**config.mk**
```make
export PLATFORM = asap7
export DESIGN_NAME = mouse_event_queue
export DESIGN_NICKNAME = d
export VERILOG_FILES = /design/src/rtl/mouse_event_queue.sv
export SDC_FILE = /design/constraint.sdc
export NUM_CORES = 1
export LEC_CHECK = 0
export ABC_CLOCK_PERIOD_IN_PS = 890
export BUFFER_PORTS_ARGS = -buffer_cell BUFx2_ASAP7_75t_R
export CAP_MARGIN = 20
export CORE_MARGIN = 2
export CORE_UTILIZATION = 65
export CORNER = TC
export CTS_CLUSTER_DIAMETER = 30
export CTS_CLUSTER_SIZE = 14
export DETAILED_ROUTE_END_ITERATION = 10
export GPL_TIMING_DRIVEN = 1
export PLACE_DENSITY = 0.85
export SLEW_MARGIN = 20
export SYNTH_ARGS = -nofsm -noshare
export SYNTH_HDL_FRONTEND = slang
export SYNTH_SLANG_ARGS = --single-unit
export TNS_END_PERCENT = 5
```
**constraint.sdc**
```tcl
# times in ps, capacitances in fF
create_clock -name clk -period 890 [get_ports clk]
set_input_delay 178 -clock clk [delete_from_list [all_inputs] [get_ports clk]]
set_output_delay 178 -clock clk [all_outputs]
set_load 3 [all_outputs]
```
**src/rtl/mouse_event_queue.sv**
```systemverilog
// mouse_event_queue: polls a PS/2 mouse register block and queues cursor/button change events.
// Optional macro MOUSE_BTN_EDGE_EN widens each event word with a 3-bit button-press field.
module mouse_event_queue #(
   parameter int POLL_DIV = 1000,
   parameter int DEPTH    = 8,
   localparam int AW      = $clog2(DEPTH),
`ifdef MOUSE_BTN_EDGE_EN
   localparam int EW      = 24
`else
   localparam int EW      = 21
`endif
) (
   input  logic          clk,
   input  logic          rst,
   input  logic [8:0]    m_data,
   output logic [1:0]    m_addr,
   output logic          m_cs,
   input  logic          poll_en,
   input  logic          pop,
   output logic [EW-1:0] evt,
   output logic          evt_valid,
   output logic          irq,
   output logic          overflow,
   output logic [AW:0]   count
);

   localparam int DW = $clog2(POLL_DIV);

   typedef enum logic [2:0] {IDLE, RD_STAT, RD_X, RD_Y, CMP} state_t;

   state_t        state;
   logic [DW-1:0] div;
   logic          tick;

   logic [2:0]    cap_btn;
   logic [8:0]    cap_x;
   logic [8:0]    cap_y;
   logic [2:0]    sh_btn;
   logic [8:0]    sh_x;
   logic [8:0]    sh_y;

   logic [AW:0]   wr_ptr;
   logic [AW:0]   rd_ptr;
   logic [EW-1:0] mem [DEPTH];
   logic [EW-1:0] evt_new;

   logic          changed;
   logic          full;
   logic          do_pop;
   logic          push_ok;

   assign tick = (div == DW'(POLL_DIV - 1));

`ifdef MOUSE_BTN_EDGE_EN
   logic [2:0] press;
   assign press   = cap_btn & ~sh_btn;
   assign evt_new = {press, cap_btn, cap_x, cap_y};
`else
   assign evt_new = {cap_btn, cap_x, cap_y};
`endif

   // Event generation and FIFO occupancy logic
   assign changed   = (state == CMP) &&
                      ({cap_btn, cap_x, cap_y} != {sh_btn, sh_x, sh_y});
   assign full      = (wr_ptr[AW] != rd_ptr[AW]) &&
                      (wr_ptr[AW-1:0] == rd_ptr[AW-1:0]);
   assign evt_valid = (wr_ptr != rd_ptr);
   assign do_pop    = pop && evt_valid;
   // A pop in the same cycle frees a slot, so a full FIFO can still accept.
   assign push_ok   = changed && (!full || do_pop);
   assign count     = wr_ptr - rd_ptr;
   assign evt       = mem[rd_ptr[AW-1:0]];

   always_ff @(posedge clk or posedge rst) begin
      if (rst) begin
         div      <= '0;
         state    <= IDLE;
         m_addr   <= 2'd0;
         m_cs     <= 1'b0;
         sh_btn   <= 3'd0;
         sh_x     <= 9'd204;
         sh_y     <= 9'd153;
         wr_ptr   <= '0;
         rd_ptr   <= '0;
         overflow <= 1'b0;
         irq      <= 1'b0;
      end else begin
         div <= tick ? '0 : div + DW'(1);
         irq <= evt_valid;
         if (do_pop)
            rd_ptr <= rd_ptr + (AW+1)'(1);
         if (push_ok)
            wr_ptr <= wr_ptr + (AW+1)'(1);

         case (state)
            IDLE: begin
               if (tick && poll_en) begin
                  state  <= RD_STAT;
                  m_cs   <= 1'b1;
                  m_addr <= 2'd0;
               end
            end
            RD_STAT: begin
               state  <= RD_X;
               m_addr <= 2'd1;
            end
            RD_X: begin
               state  <= RD_Y;
               m_addr <= 2'd2;
            end
            RD_Y: begin
               state  <= CMP;
               m_cs   <= 1'b0;
               m_addr <= 2'd0;
            end
            CMP: begin
               state  <= IDLE;
               // Shadow tracks the latest sample even when the event is dropped.
               sh_btn <= cap_btn;
               sh_x   <= cap_x;
               sh_y   <= cap_y;
               if (changed && !push_ok)
                  overflow <= 1'b1;
            end
            default: state <= IDLE;
         endcase
      end
   end

   // Each read state samples m_data at the end of its single cycle
   always_ff @(posedge clk) begin
      case (state)
         RD_STAT: cap_btn <= m_data[2:0];
         RD_X:    cap_x   <= m_data;
         RD_Y:    cap_y   <= m_data;
         default: ;
      endcase
      if (push_ok)
         mem[wr_ptr[AW-1:0]] <= evt_new;
   end

endmodule

```
# [Word-level counts from Yosys, hierarchy flattened]
# Memories as Yosys holds them, arrays and structs flattened.
# Cells that the tools add are included.
[classes] add_sub_neg=4 eq_ne=10 muxes=9 n_reduce_logical=15
[op_table] op="21-bit != test" count=1
[op_table] op="3-bit one-hot mux with 4 select lines" count=1
[op_table] op="10-bit by 1-bit adder with 10-bit output (second input constant)" count=1
[op_table] op="10-bit == test (second input constant)" count=1
[op_table] op="10-bit 2-to-1 mux" count=1
[op_table] op="4-bit by 1-bit adder with 4-bit output (second input constant)" count=2
[op_table] op="2-bit one-hot mux with 4 select lines" count=1
[op_table] op="3-bit by 2-bit == test with 1-bit output (second input constant)" count=2
[op_table] op="1-bit logical AND" count=6
[op_table] op="2-bit AND reduction" count=3
[op_table] op="4-bit != test" count=1
[op_table] op="4-bit nonzero test" count=1
[op_table] op="4-bit subtractor" count=1
[op_table] op="3-bit by 1-bit == test with 1-bit output (second input constant)" count=1
[op_table] op="3-bit == test" count=1
[op_table] op="3-bit == test (second input constant)" count=1
[op_table] op="3-bit zero test" count=1
[op_table] op="1-bit 2-to-1 mux" count=3
[op_table] op="3-bit 2-to-1 mux" count=1
[op_table] op="1-bit zero test" count=2
[op_table] op="2-bit 2-to-1 mux" count=1
[op_table] op="2-bit != test (second input constant)" count=1
[op_table] op="1-bit one-hot mux with 2 select lines" count=1
[op_table] op="2-bit nonzero test" count=1
[op_table] op="2 further kinds" count=2
[totals] reg_bits=68 ramBits=168 input_bits=13 out_inout_bits=31 elab_cells=53 mem_count=1
[memory_table] name="mem" depth=8 word_bits=21 rd=1 rd_ports_with_merged_regs=0 wr=1 line_no="44" rtl="logic [EW-1:0] mem [DEPTH];"

# [Longest topological paths before layout]
# Gate-level depths: netlist of run 1.
[logic_depth] ltp_word=8 ltp_mapped=9 ltp_nobuf=6

# [Worst setup path before layout of run 1]
# No wires, ideal clock.
[synth_timing] path_kind="register -> output" from="register rd_ptr[1]" to="output count[3]" t_arrival_ps=260.3 required_ps=712.0 setup_slack_ps=451.7 path_stages_with_launch=7 n_path_buf=2 cell_sequence="DFFASRHQNx1 BUFx3 INVx1 BUFx2 FAx1 FAx1 XNOR2x2"
[synth_via] elab_chain_cells=1
[synth_lines] element="start: declaration" line_no="43" rtl="logic [AW:0] rd_ptr;"
[synth_lines] element="start signal: assignment" line_no="91" rtl="rd_ptr <= rd_ptr + (AW+1)'(1);"
[synth_lines] element="4-bit subtractor" line_no="71" rtl="assign count = wr_ptr - rd_ptr;"
[synth_lines] element="end: declaration" line_no="24" rtl="output logic [AW:0] count"
# No other way between the ends.

# [Final worst setup path of run 1]
[layout_timing] from="register rd_ptr[1]" to="output evt[15]"
[layout_via] elab_chain_cells=1
[layout_lines] element="memory read 8 x 21 bit"
[layout_lines] element="end: declaration" line_no="20" rtl="output logic [EW-1:0] evt,"
# No other way between the ends.

==> run_results.csv, run 1 <==
group,metric,value,unit
clocking,clockRootBuffer,"BUFx4",
global_routing,grt_pass1_wl,4860,µm
drt,route.antenna.remaining_nets,0,
global_routing,total_global_route_track_usage,0.0906,
timing,fin_setup_tns,0,ps
global_routing,grt_remaining_overflow,0,
critical_path,worst_r2r_startpoint,"wr_ptr[2]",
placement,dp_hpwl,2070,µm
timing,maxSlewHeadroom,0.223,
final_layout,area_growth,4.22,%
clocking,holdBufCountCts,0,
logic_synthesis,synthesis.instances,1199,
drt,drt_first_iter_violations,278,
final_layout,layout.core_utilization,0.695,
critical_path,start_kind,"flip-flop",
clocking,htree_levels,1,
timing,period_share,0.781,
timing,final_critical_path_time_including_i_o_delays_and_setup,695,ps
logic_synthesis,synth_sequential_area_ratio,0.440,
clocking,post_cts_resize_count,0,
final_layout,final_cell_mix,"189 x DFFHQNx1, 173 x AOI21x1, 136 x AND2x2",
logic_synthesis,avgSynthCellArea,0.138,µm²
worst_hold_path,min_path_type,"reg2reg",
drt,dr_wl_m4,268,µm
final_layout,fillerInstances,1283,
drt,wl_per_cell,2.30,µm
die,die-width,20.0,µm
power,power.density_cell_area,4530,mW/mm²
die,core_area,249,µm²
flow_run,max_cap_violations,0,
placement,portBuffers,43,
critical_path,crit_type,"reg2out",
power,total_leakage_power,172,nW
clocking,clock_sinks,236,
timing,timing.final.max_slew_violations,0,
drt,route.detailed.drc,0,
critical_path,critPathArrivalTime,517,ps
drt,wl_m2,1170,µm
timing,clock_skew,8.83,ps
die,initial_core_util,0.666,
critical_path,path_max_fanout,88,
timing,maxClockFrequency,1.44,GHz
drt,route.vias.total,10400,
power,vdd_drop_max,3480,µV
critical_path,worst-r2r-cell-count,7,
final_layout,num_antenna_cells,0,
status,run_status,"complete, no violations",
drt,routed_wirelength,3100,µm
timing,final_hold_viol_count,0,
worst_hold_path,timing.hold.worst_path_depth,1,
clocking,ctsLongestPathBuffers,3,
global_routing,grt_pass1_vias,9366,
final_layout,design.final.nets,1239,
critical_path,ff2ff_setup_slack,290,ps
worst_hold_path,hold_path_startpoint,"mem[6][13]",
final_layout,sequential_cell_area,72.9,µm²
clocking,insertion_delay,95,ps
clocking,worst_setup_hold_path_clk_slew,20,ps
final_layout,layout-drive-gt1-share,0.353,
final_layout,mostFrequentLayoutCell,"DFFHQNx1",
placement,routabilityCongestion,0.573,
global_routing,grt_max_degree,104,
worst_hold_path,hold_end,"mem[6][13]",
logic_synthesis,yosys_register_bits,236,
critical_path,critical_path.endpoint_type,"primary output",
timing,worstMarginPinSlew,249,ps
timing,setup_repair_after_global_routing_missed_its_margin,"no",
drt,m3_wirelength,1580,µm
critical_path,crit-reg2reg-capture,"wr_ptr[3]",
clocking,tritoncts,"built",
logic_synthesis,synth_cell_type_count,30,
timing,setup_viol_count_final,0,
die,die_height,20.0,µm
die,dieArea,399,µm²
clocking,cts_buffers,20,
critical_path,critical_path_required,712,ps
logic_synthesis,ys.warnings.count,1,
die,std_cell_rows,58,
logic_synthesis,syn_area,166,µm²
final_layout,multi_input_comb_area,81.0,µm²
die,ios,44,
clocking,cts_setup_buffers,0,
drt,avgViaCountPerCell,7.71,
drt,first_pass_iters,4,
-- power breakdown --
part / leakage (nW) / total, mW / switching [mW] / internal, mW
Combinational: 119 / 0.299 / 0.157 / 0.142
Clock: 5.27 / 0.182 / 0.0980 / 0.0843
Sequential: 47.6 / 0.300 / 0.00408 / 0.296
-- worst max-delay path: stages, from the launching register on --
cell	delay (ps)
DFFASRHQNx1	61
BUFx6f	40
INVx2	107
BUFx3	67
OAI21x1	18
AO21x1	26
OA21x2	25
BUFx2	25
-- sequential cells by signal, indices dropped and copies added (netlist names) --
register and cells:
irq 1, sh_btn 3, cap_btn 3, cap_x 9, overflow 1, sh_x 9
sh_y 9, rd_ptr 4, m_cs 1, cap_y 9, m_addr 2, wr_ptr 4
div 10, mem 168, state 3
-- cell usage after synthesis --
cell type / number / share of area
AND2x4: 20 / 0.018
XNOR2x1: 3 / 0.0032
OR4x1: 6 / 0.0037
AND5x1: 3 / 0.0021
FAx1: 2 / 0.0025
BUFx3: 12 / 0.0063
OR3x1: 26 / 0.014
AND4x1: 4 / 0.0025
DFFASRHQNx1: 47 / 0.11
INVx1: 84 / 0.022
AND3x1: 9 / 0.0048
AO21x2: 1 / 0.00062
BUFx2: 84 / 0.037
OR5x1: 6 / 0.0042
XOR2x2: 3 / 0.0029
DFFHQNx1: 189 / 0.33
AO21x1: 52 / 0.027
OAI22x1: 1 / 0.00088
TIEHIx1: 1 / 0.00026
AND2x2: 136 / 0.072
OAI21x1: 25 / 0.018
BUFx4f: 4 / 0.0028
OA21x2: 64 / 0.039
OA211x2: 63 / 0.044
XNOR2x2: 31 / 0.030
BUFx6f: 3 / 0.0026
OR2x2: 25 / 0.013
NAND2x1: 94 / 0.050
AOI21x1: 173 / 0.12
NOR2x1: 28 / 0.015
-- stage by stage --
stage	std cells	total power, mW	worst slack (ps)	hold WS (ps)	area [µm²]
4_1_cts	1342	0.776	225	51.8	172
3_5_place_dp	1313	0.604	293	51.7	168
5_1_grt	1347	0.802	174	53.3	173
2_1_floorplan	1245	0.558	452	50.0	168
3_3_place_gp	1309	0.603	301	51.1	167
6_report	1347	0.781	195	51.2	173
-- per-layer routing --
layer,up-vias,GRT usage
M3,600,0.194
M1,3933,-
M2,5774,0.210
M7,-,0
M5,2,0.0155
M6,2,0
M4,69,0.0182
-- layout make-up --
class	instances	share of cell area
tap	116	0.0196
timing repair buffer	60	0.0322
tie	47	0.0119
inverter	84	0.0214
multi-input combinational	775	0.469
clock buffer	29	0.0236
sequential	236	0.422
-- kinds of logic (layout without fill, tap and decap cells) --
group	Yosys count	in the layout	share of synthesized area
AO/OA/AOI/OAI	379	379	0.252
XOR/XNOR	37	37	0.0361
adder cells (fa/ha/maj)	2	2	0.00246
buffers and inverters	187	173	0.0709
flip-flops	236	236	0.440
other	1	47	0.000264
AND/OR/NAND/NOR	357	357	0.198
-- worst max path at each step --
stage                           end  depth (start not counted)       from  slack (ps)
after floorplan            count[3]                          6  rd_ptr[1]         452
after global placement    wr_ptr[3]                          8        pop         301
after detailed placement  wr_ptr[3]                          8        pop         293
after CTS                   evt[15]                          7  rd_ptr[1]         225
after global routing       count[3]                          6  rd_ptr[1]         174
final                       evt[15]                          7  rd_ptr[1]         195
(Power assumes the default switching activity.)
==> run 2: changes to the inputs <==
--- a/config.mk
+++ b/config.mk
@@ -5,17 +5,17 @@
 export SDC_FILE = /design/constraint.sdc
 export NUM_CORES = 1
 export LEC_CHECK = 0
-export ABC_CLOCK_PERIOD_IN_PS = 890
+export ABC_CLOCK_PERIOD_IN_PS = 710
 export BUFFER_PORTS_ARGS = -buffer_cell BUFx2_ASAP7_75t_R
 export CAP_MARGIN = 20
 export CORE_MARGIN = 2
-export CORE_UTILIZATION = 65
+export CORE_UTILIZATION = 62
 export CORNER = TC
 export CTS_CLUSTER_DIAMETER = 30
 export CTS_CLUSTER_SIZE = 14
 export DETAILED_ROUTE_END_ITERATION = 10
 export GPL_TIMING_DRIVEN = 1
-export PLACE_DENSITY = 0.85
+export PLACE_DENSITY = 0.82
 export SLEW_MARGIN = 20
 export SYNTH_ARGS = -nofsm -noshare
 export SYNTH_HDL_FRONTEND = slang
==> constraint.sdc (replaced) <==
# times in ps, capacitances in fF
create_clock -name clk -period 710 [get_ports clk]
set_input_delay 142 -clock clk [delete_from_list [all_inputs] [get_ports clk]]
set_output_delay 142 -clock clk [all_outputs]
set_load 3 [all_outputs]
==> run_results.csv, run 2 (same netlist as run 1, synthesis figures left out) <==
group,metric,value,unit
status,run_status,"complete, no violations",
global_routing,total_global_route_track_usage,0.0919,
critical_path,path_max_fanout,99,
worst_hold_path,min_path_type,"reg2reg",
final_layout,mostFrequentLayoutCell,"DFFHQNx1",
global_routing,grt_max_degree,100,
placement,routabilityCongestion,0.555,
critical_path,critical_path_required,568,ps
clocking,cts_buffers,20,
critical_path,max_stage_delay,102,ps
die,die_height,20.3,µm
critical_path,slowest_stage_cell_cp,"DFFASRHQNx1",
power,totalPowerFinal,0.975,mW
drt,route.antenna.remaining_nets,0,
placement,dp_hpwl,2090,µm
drt,route.vias.total,10400,
final_layout,num_antenna_cells,0,
die,ios,44,
timing,maxSlewHeadroom,0.271,
final_layout,number_of_standard_cells_in_the_layout_taps_in_and_fillers_out,1357,
final_layout,largest_register_ffs,168,
global_routing,grt_pass1_wl,4990,µm
timing,clock_skew,6.84,ps
timing,worstMarginPinSlew,233,ps
global_routing,grt_pass1_vias,9377,
timing,setup_viol_count_final,0,
drt,routed_wirelength,3200,µm
final_layout,design.final.nets,1246,
clocking,ctsLongestPathBuffers,3,
die,die-width,20.3,µm
final_layout,layout-drive-gt1-share,0.357,
power,total_leakage_power,175,nW
die,std_cell_rows,59,
placement,placed_cells_incl_taps,1320,
timing,fin_worst_hold_slack,51.1,ps
clocking,post_cts_resize_count,0,
clocking,holdBufCountCts,0,
placement,portBuffers,43,
timing,setup_repair_after_global_routing_missed_its_margin,"no",
timing,maxClockFrequency,1.69,GHz
timing,fin_setup_tns,0,ps
power,vdd_drop_max,3280,µV
clocking,worst_setup_hold_path_clk_slew,20,ps
power,power.density_cell_area,5620,mW/mm²
final_layout,final_cell_mix,"189 x DFFHQNx1, 173 x AOI21x1, 136 x AND2x2",
clocking,cts_setup_buffers,0,
timing,final_critical_path_time_including_i_o_delays_and_setup,591,ps
critical_path,crit_type,"reg2out",
global_routing,grt_remaining_overflow,0,
drt,wl_per_cell,2.35,µm
timing,final_hold_viol_count,0,
timing,timing.final.max_slew_violations,0,
drt,first_pass_iters,4,
drt,route.detailed.drc,0,
critical_path,critical_path.endpoint_type,"primary output",
critical_path,start_kind,"flip-flop",
clocking,clock_sinks,236,
clocking,tritoncts,"built",
clocking,htree_levels,1,
flow_run,max_cap_violations,0,
drt,avgViaCountPerCell,7.63,
clocking,insertion_delay,94,ps
clocking,clockRootBuffer,"BUFx4",
die,core_area,259,µm²
drt,drt_first_iter_violations,306,
placement,post-place-ws,230,ps
timing,setup_ws,119,ps
die,initial_core_util,0.640,
critical_path,cp_top_family,"flip-flops",
critical_path,critPathArrivalTime,449,ps
timing,period_share,0.832,
final_layout,area_growth,4.73,%
die,dieArea,414,µm²
critical_path,critical_path.n_buffers_inverters,2,
critical_path,cp_cell_sequence,"BUFx6f -> OA211x2 -> OR3x1 -> OA21x2 -> BUFx2",
## run 2: changes by cell type in the layout (fill, tap and decap cells not counted)
cell,change
BUFx6f,+8
BUFx24,-1
BUFx2,+1
## run 2: final timing paths
| path | slack (ps) | cells after the start | from | endpoint |
|---|---|---|---|---|
| max | 119 | 5 | rd_ptr[0] | evt[20] |
| min | 51 | 1 | mem[6][3] | mem[6][3] |
| max reg2reg | 271 | 8 | rd_ptr[1] | mem[1][3] |
| min reg2reg | 51 | 1 | mem[6][3] | mem[6][3] |
| max in group asynchronous | 509 | 2 | rst | sh_x[3] |
| min in group asynchronous | 97 | 2 | rst | div[7] |
## run 2: layout make-up
cell class	instances	area, µm²
inverter	84	3.70
tap	118	3.44
clock buffer	30	4.16
timing repair buffer	67	6.28
multi-input combinational	775	81.0
fill	1303	85.4
sequential	236	72.9
tie	47	2.06
## run 2: worst register-to-register path: cells and delay by family, from the launching register on
| family | cells | stage delay, ps |
|---|---|---|
| xor+xnor | 1 | 56 |
| flops | 1 | 67 |
| simple gates | 3 | 154 |
| compound gates | 2 | 36 |
| buf+inv | 2 | 112 |
## run 2: routing by layer
metal  global-route usage  wire length, µm  vias to the layer above
M3                  0.194             1600                      563
M2                  0.220             1230                     5778
M5                 0.0136               61                        0
M4                 0.0175              300                       69
M6                      0                0                        0
M7                      0                0                        -
M1                      -                -                     3947
## run 2: metrics by stage
stage,area (µm²),utilization
after floorplan,168,-
after global placement,167,0.645
after detailed placement,168,0.650
after CTS,173,0.666
after global routing,174,0.670
final,174,0.670
## run 2: report_power, final
group          leakage, nW  switching [mW]  internal [mW]
combinational          122           0.191          0.172
sequential            47.6         0.00959          0.370
clock                 5.34           0.125          0.107
total                  175           0.326          0.649
==> run 3: changes to the inputs <==
--- a/config.mk
+++ b/config.mk
@@ -5,17 +5,17 @@
 export SDC_FILE = /design/constraint.sdc
 export NUM_CORES = 1
 export LEC_CHECK = 0
-export ABC_CLOCK_PERIOD_IN_PS = 710
+export ABC_CLOCK_PERIOD_IN_PS = 486
 export BUFFER_PORTS_ARGS = -buffer_cell BUFx2_ASAP7_75t_R
 export CAP_MARGIN = 20
 export CORE_MARGIN = 2
-export CORE_UTILIZATION = 62
+export CORE_UTILIZATION = 56
 export CORNER = TC
 export CTS_CLUSTER_DIAMETER = 30
 export CTS_CLUSTER_SIZE = 14
 export DETAILED_ROUTE_END_ITERATION = 10
 export GPL_TIMING_DRIVEN = 1
-export PLACE_DENSITY = 0.82
+export PLACE_DENSITY = 0.78
 export SLEW_MARGIN = 20
 export SYNTH_ARGS = -nofsm -noshare
 export SYNTH_HDL_FRONTEND = slang
==> constraint.sdc (replaced) <==
# times in ps, capacitances in fF
create_clock -name clk -period 486 [get_ports clk]
set_input_delay 97.2 -clock clk [delete_from_list [all_inputs] [get_ports clk]]
set_output_delay 97.2 -clock clk [all_outputs]
set_load 3 [all_outputs]
==> run_results.csv, run 3 (same netlist as run 1, synthesis figures left out) <==
group,metric,value,unit
status,run_status,"complete, no violations",
placement,routabilityCongestion,0.543,
timing,final_hold_viol_count,0,
critical_path,worst-r2r-cell-count,7,
drt,first_pass_iters,4,
drt,routed_wirelength,3140,µm
clocking,holdBufCountCts,0,
clocking,clockRootBuffer,"BUFx4",
critical_path,worst_r2r_startpoint,"sh_btn[0]",
placement,portBuffers,43,
final_layout,final_cell_mix,"189 x DFFHQNx1, 173 x AOI21x1, 136 x AND2x2",
global_routing,grt_remaining_overflow,0,
final_layout,layout-drive-gt1-share,0.368,
critical_path,max_stage_delay,84,ps
placement,dp_hpwl,2080,µm
drt,maxUsedRoutingLayer,"M5",
drt,dr_wl_m4,309,µm
final_layout,largest_register_ffs,168,
clocking,tritoncts,"built",
worst_hold_path,hold_path_startpoint,"m_data[7]",
placement,placed_cells_incl_taps,1357,
clocking,ctsLongestPathBuffers,3,
worst_hold_path,min_path_type,"in2reg",
die,die-width,21.2,µm
final_layout,num_antenna_cells,0,
worst_hold_path,hold_end,"cap_x[7]",
power,total_leakage_power,177,nW
timing,clock_skew,8.64,ps
timing,final_critical_path_time_including_i_o_delays_and_setup,484,ps
die,die_height,21.2,µm
die,dieArea,449,µm²
drt,route.antenna.remaining_nets,0,
final_layout,design.final.nets,1270,
die,core_area,291,µm²
drt,wl_per_cell,2.26,µm
die,ios,44,
timing,maxClockFrequency,2.07,GHz
power,power.density_cell_area,8160,mW/mm²
drt,m3_wirelength,1600,µm
clocking,insertion_delay,96,ps
critical_path,critical_path.endpoint_type,"primary output",
final_layout,number_of_standard_cells_in_the_layout_taps_in_and_fillers_out,1387,
worst_hold_path,timing.hold.worst_path_depth,2,
critical_path,cp_cell_sequence,"BUFx16f -> NAND2x1 -> OA211x2 -> OR3x1 -> OA21x2 -> BUFx2",
timing,setup_viol_count_final,0,
clocking,clock_sinks,236,
critical_path,path_max_fanout,105,
timing,period_share,0.995,
clocking,worst_setup_hold_path_clk_slew,20,ps
critical_path,start_kind,"flip-flop",
critical_path,ff2ff_setup_slack,87,ps
timing,timing.final.max_slew_violations,0,
critical_path,slowest_stage_cell_cp,"DFFASRHQNx1",
global_routing,grt_pass1_vias,9331,
drt,route.detailed.drc,0,
drt,avgViaCountPerCell,7.44,
global_routing,grt_pass1_wl,4910,µm
timing,fin_worst_hold_slack,25.5,ps
timing,setup_repair_after_global_routing_missed_its_margin,"yes",
critical_path,crit_start,"rd_ptr[0]",
final_layout,mostFrequentLayoutCell,"DFFHQNx1",
die,std_cell_rows,63,
die,initial_core_util,0.569,
flow_run,max_cap_violations,0,
global_routing,grt_max_degree,106,
clocking,cts_buffers,20,
clocking,htree_levels,1,
drt,wl_m2,1170,µm
global_routing,total_global_route_track_usage,0.0821,
timing,maxSlewHeadroom,0.379,
critical_path,critical_path_required,389,ps
timing,worstMarginPinSlew,199,ps
drt,route.vias.total,10300,
critical_path,crit_type,"reg2out",
critical_path,critPathArrivalTime,386,ps
power,vdd_drop_max,4360,µV
critical_path,crit-reg2reg-capture,"mem[2][13]",
final_layout,area_growth,5.77,%
drt,drt_first_iter_violations,257,
power,totalPowerFinal,1.43,mW
## run 3: changes by cell type in the layout (fill, tap and decap cells not counted), sizes merged
cell | previous run | this run
BUF | 97 | 119
## run 3: final cells by class
cell class	count	area (µm²)
Inverter	84	3.73
Fill cell	1477	116
Multi-Input combinational cell	775	81.0
Timing Repair Buffer	91	7.89
Sequential cell	236	72.9
Tie cell	47	2.06
Tap cell	126	3.67
Clock buffer	28	4.01
## run 3: how the worst max path moves through the flow
stage          endpoint  slack (ps)  cells past startpoint
2_1_floorplan  count[3]         128                      6
3_3_place_gp   count[3]          95                      5
3_5_place_dp   count[3]          93                      5
4_1_cts        count[3]         -10                      5
5_1_grt          evt[9]          -5                      5
6_report         evt[5]           2                      6
## run 3: worst max-delay path, delay by kind of cell, from the launching register on
family / cells / cell delay [ps]
compound gates: 2 / 54
simple gates: 2 / 50
buf+inv: 2 / 68
flops: 1 / 84
## run 3: repair_timing
item / in CTS / in global routing
resized for setup: 1 / 10
setup buffers: 0 / 1
endpoints found under the setup margin: 16 / 23
## run 3: stage by stage
stage	instance area [µm²]	TNS [ps]	setup slack (ps)	utilization
global route	175	-16.1	-5.23	0.602
finish	175	0	2.46	0.602
detailed placement	171	0	93.2	0.587
floorplan	168	0	128	-
global placement	171	0	95.3	0.587
CTS	175	-20.8	-9.64	0.600
## run 3: per-layer routing
layer / track usage / up-vias
M1: - / 3994
M2: 0.193 / 5736
M3: 0.176 / 524
M4: 0.0156 / 63
M5: 0.0110 / 0
M6: 0 / 0
M7: 0 / -
## run 3: power breakdown
part	leakage, nW	internal [mW]	switching, mW	total (mW)
Clock	5.20	0.152	0.180	0.332
Combinational	124	0.259	0.288	0.547
Sequential	47.6	0.541	0.00949	0.551
Total	177	0.952	0.477	1.43
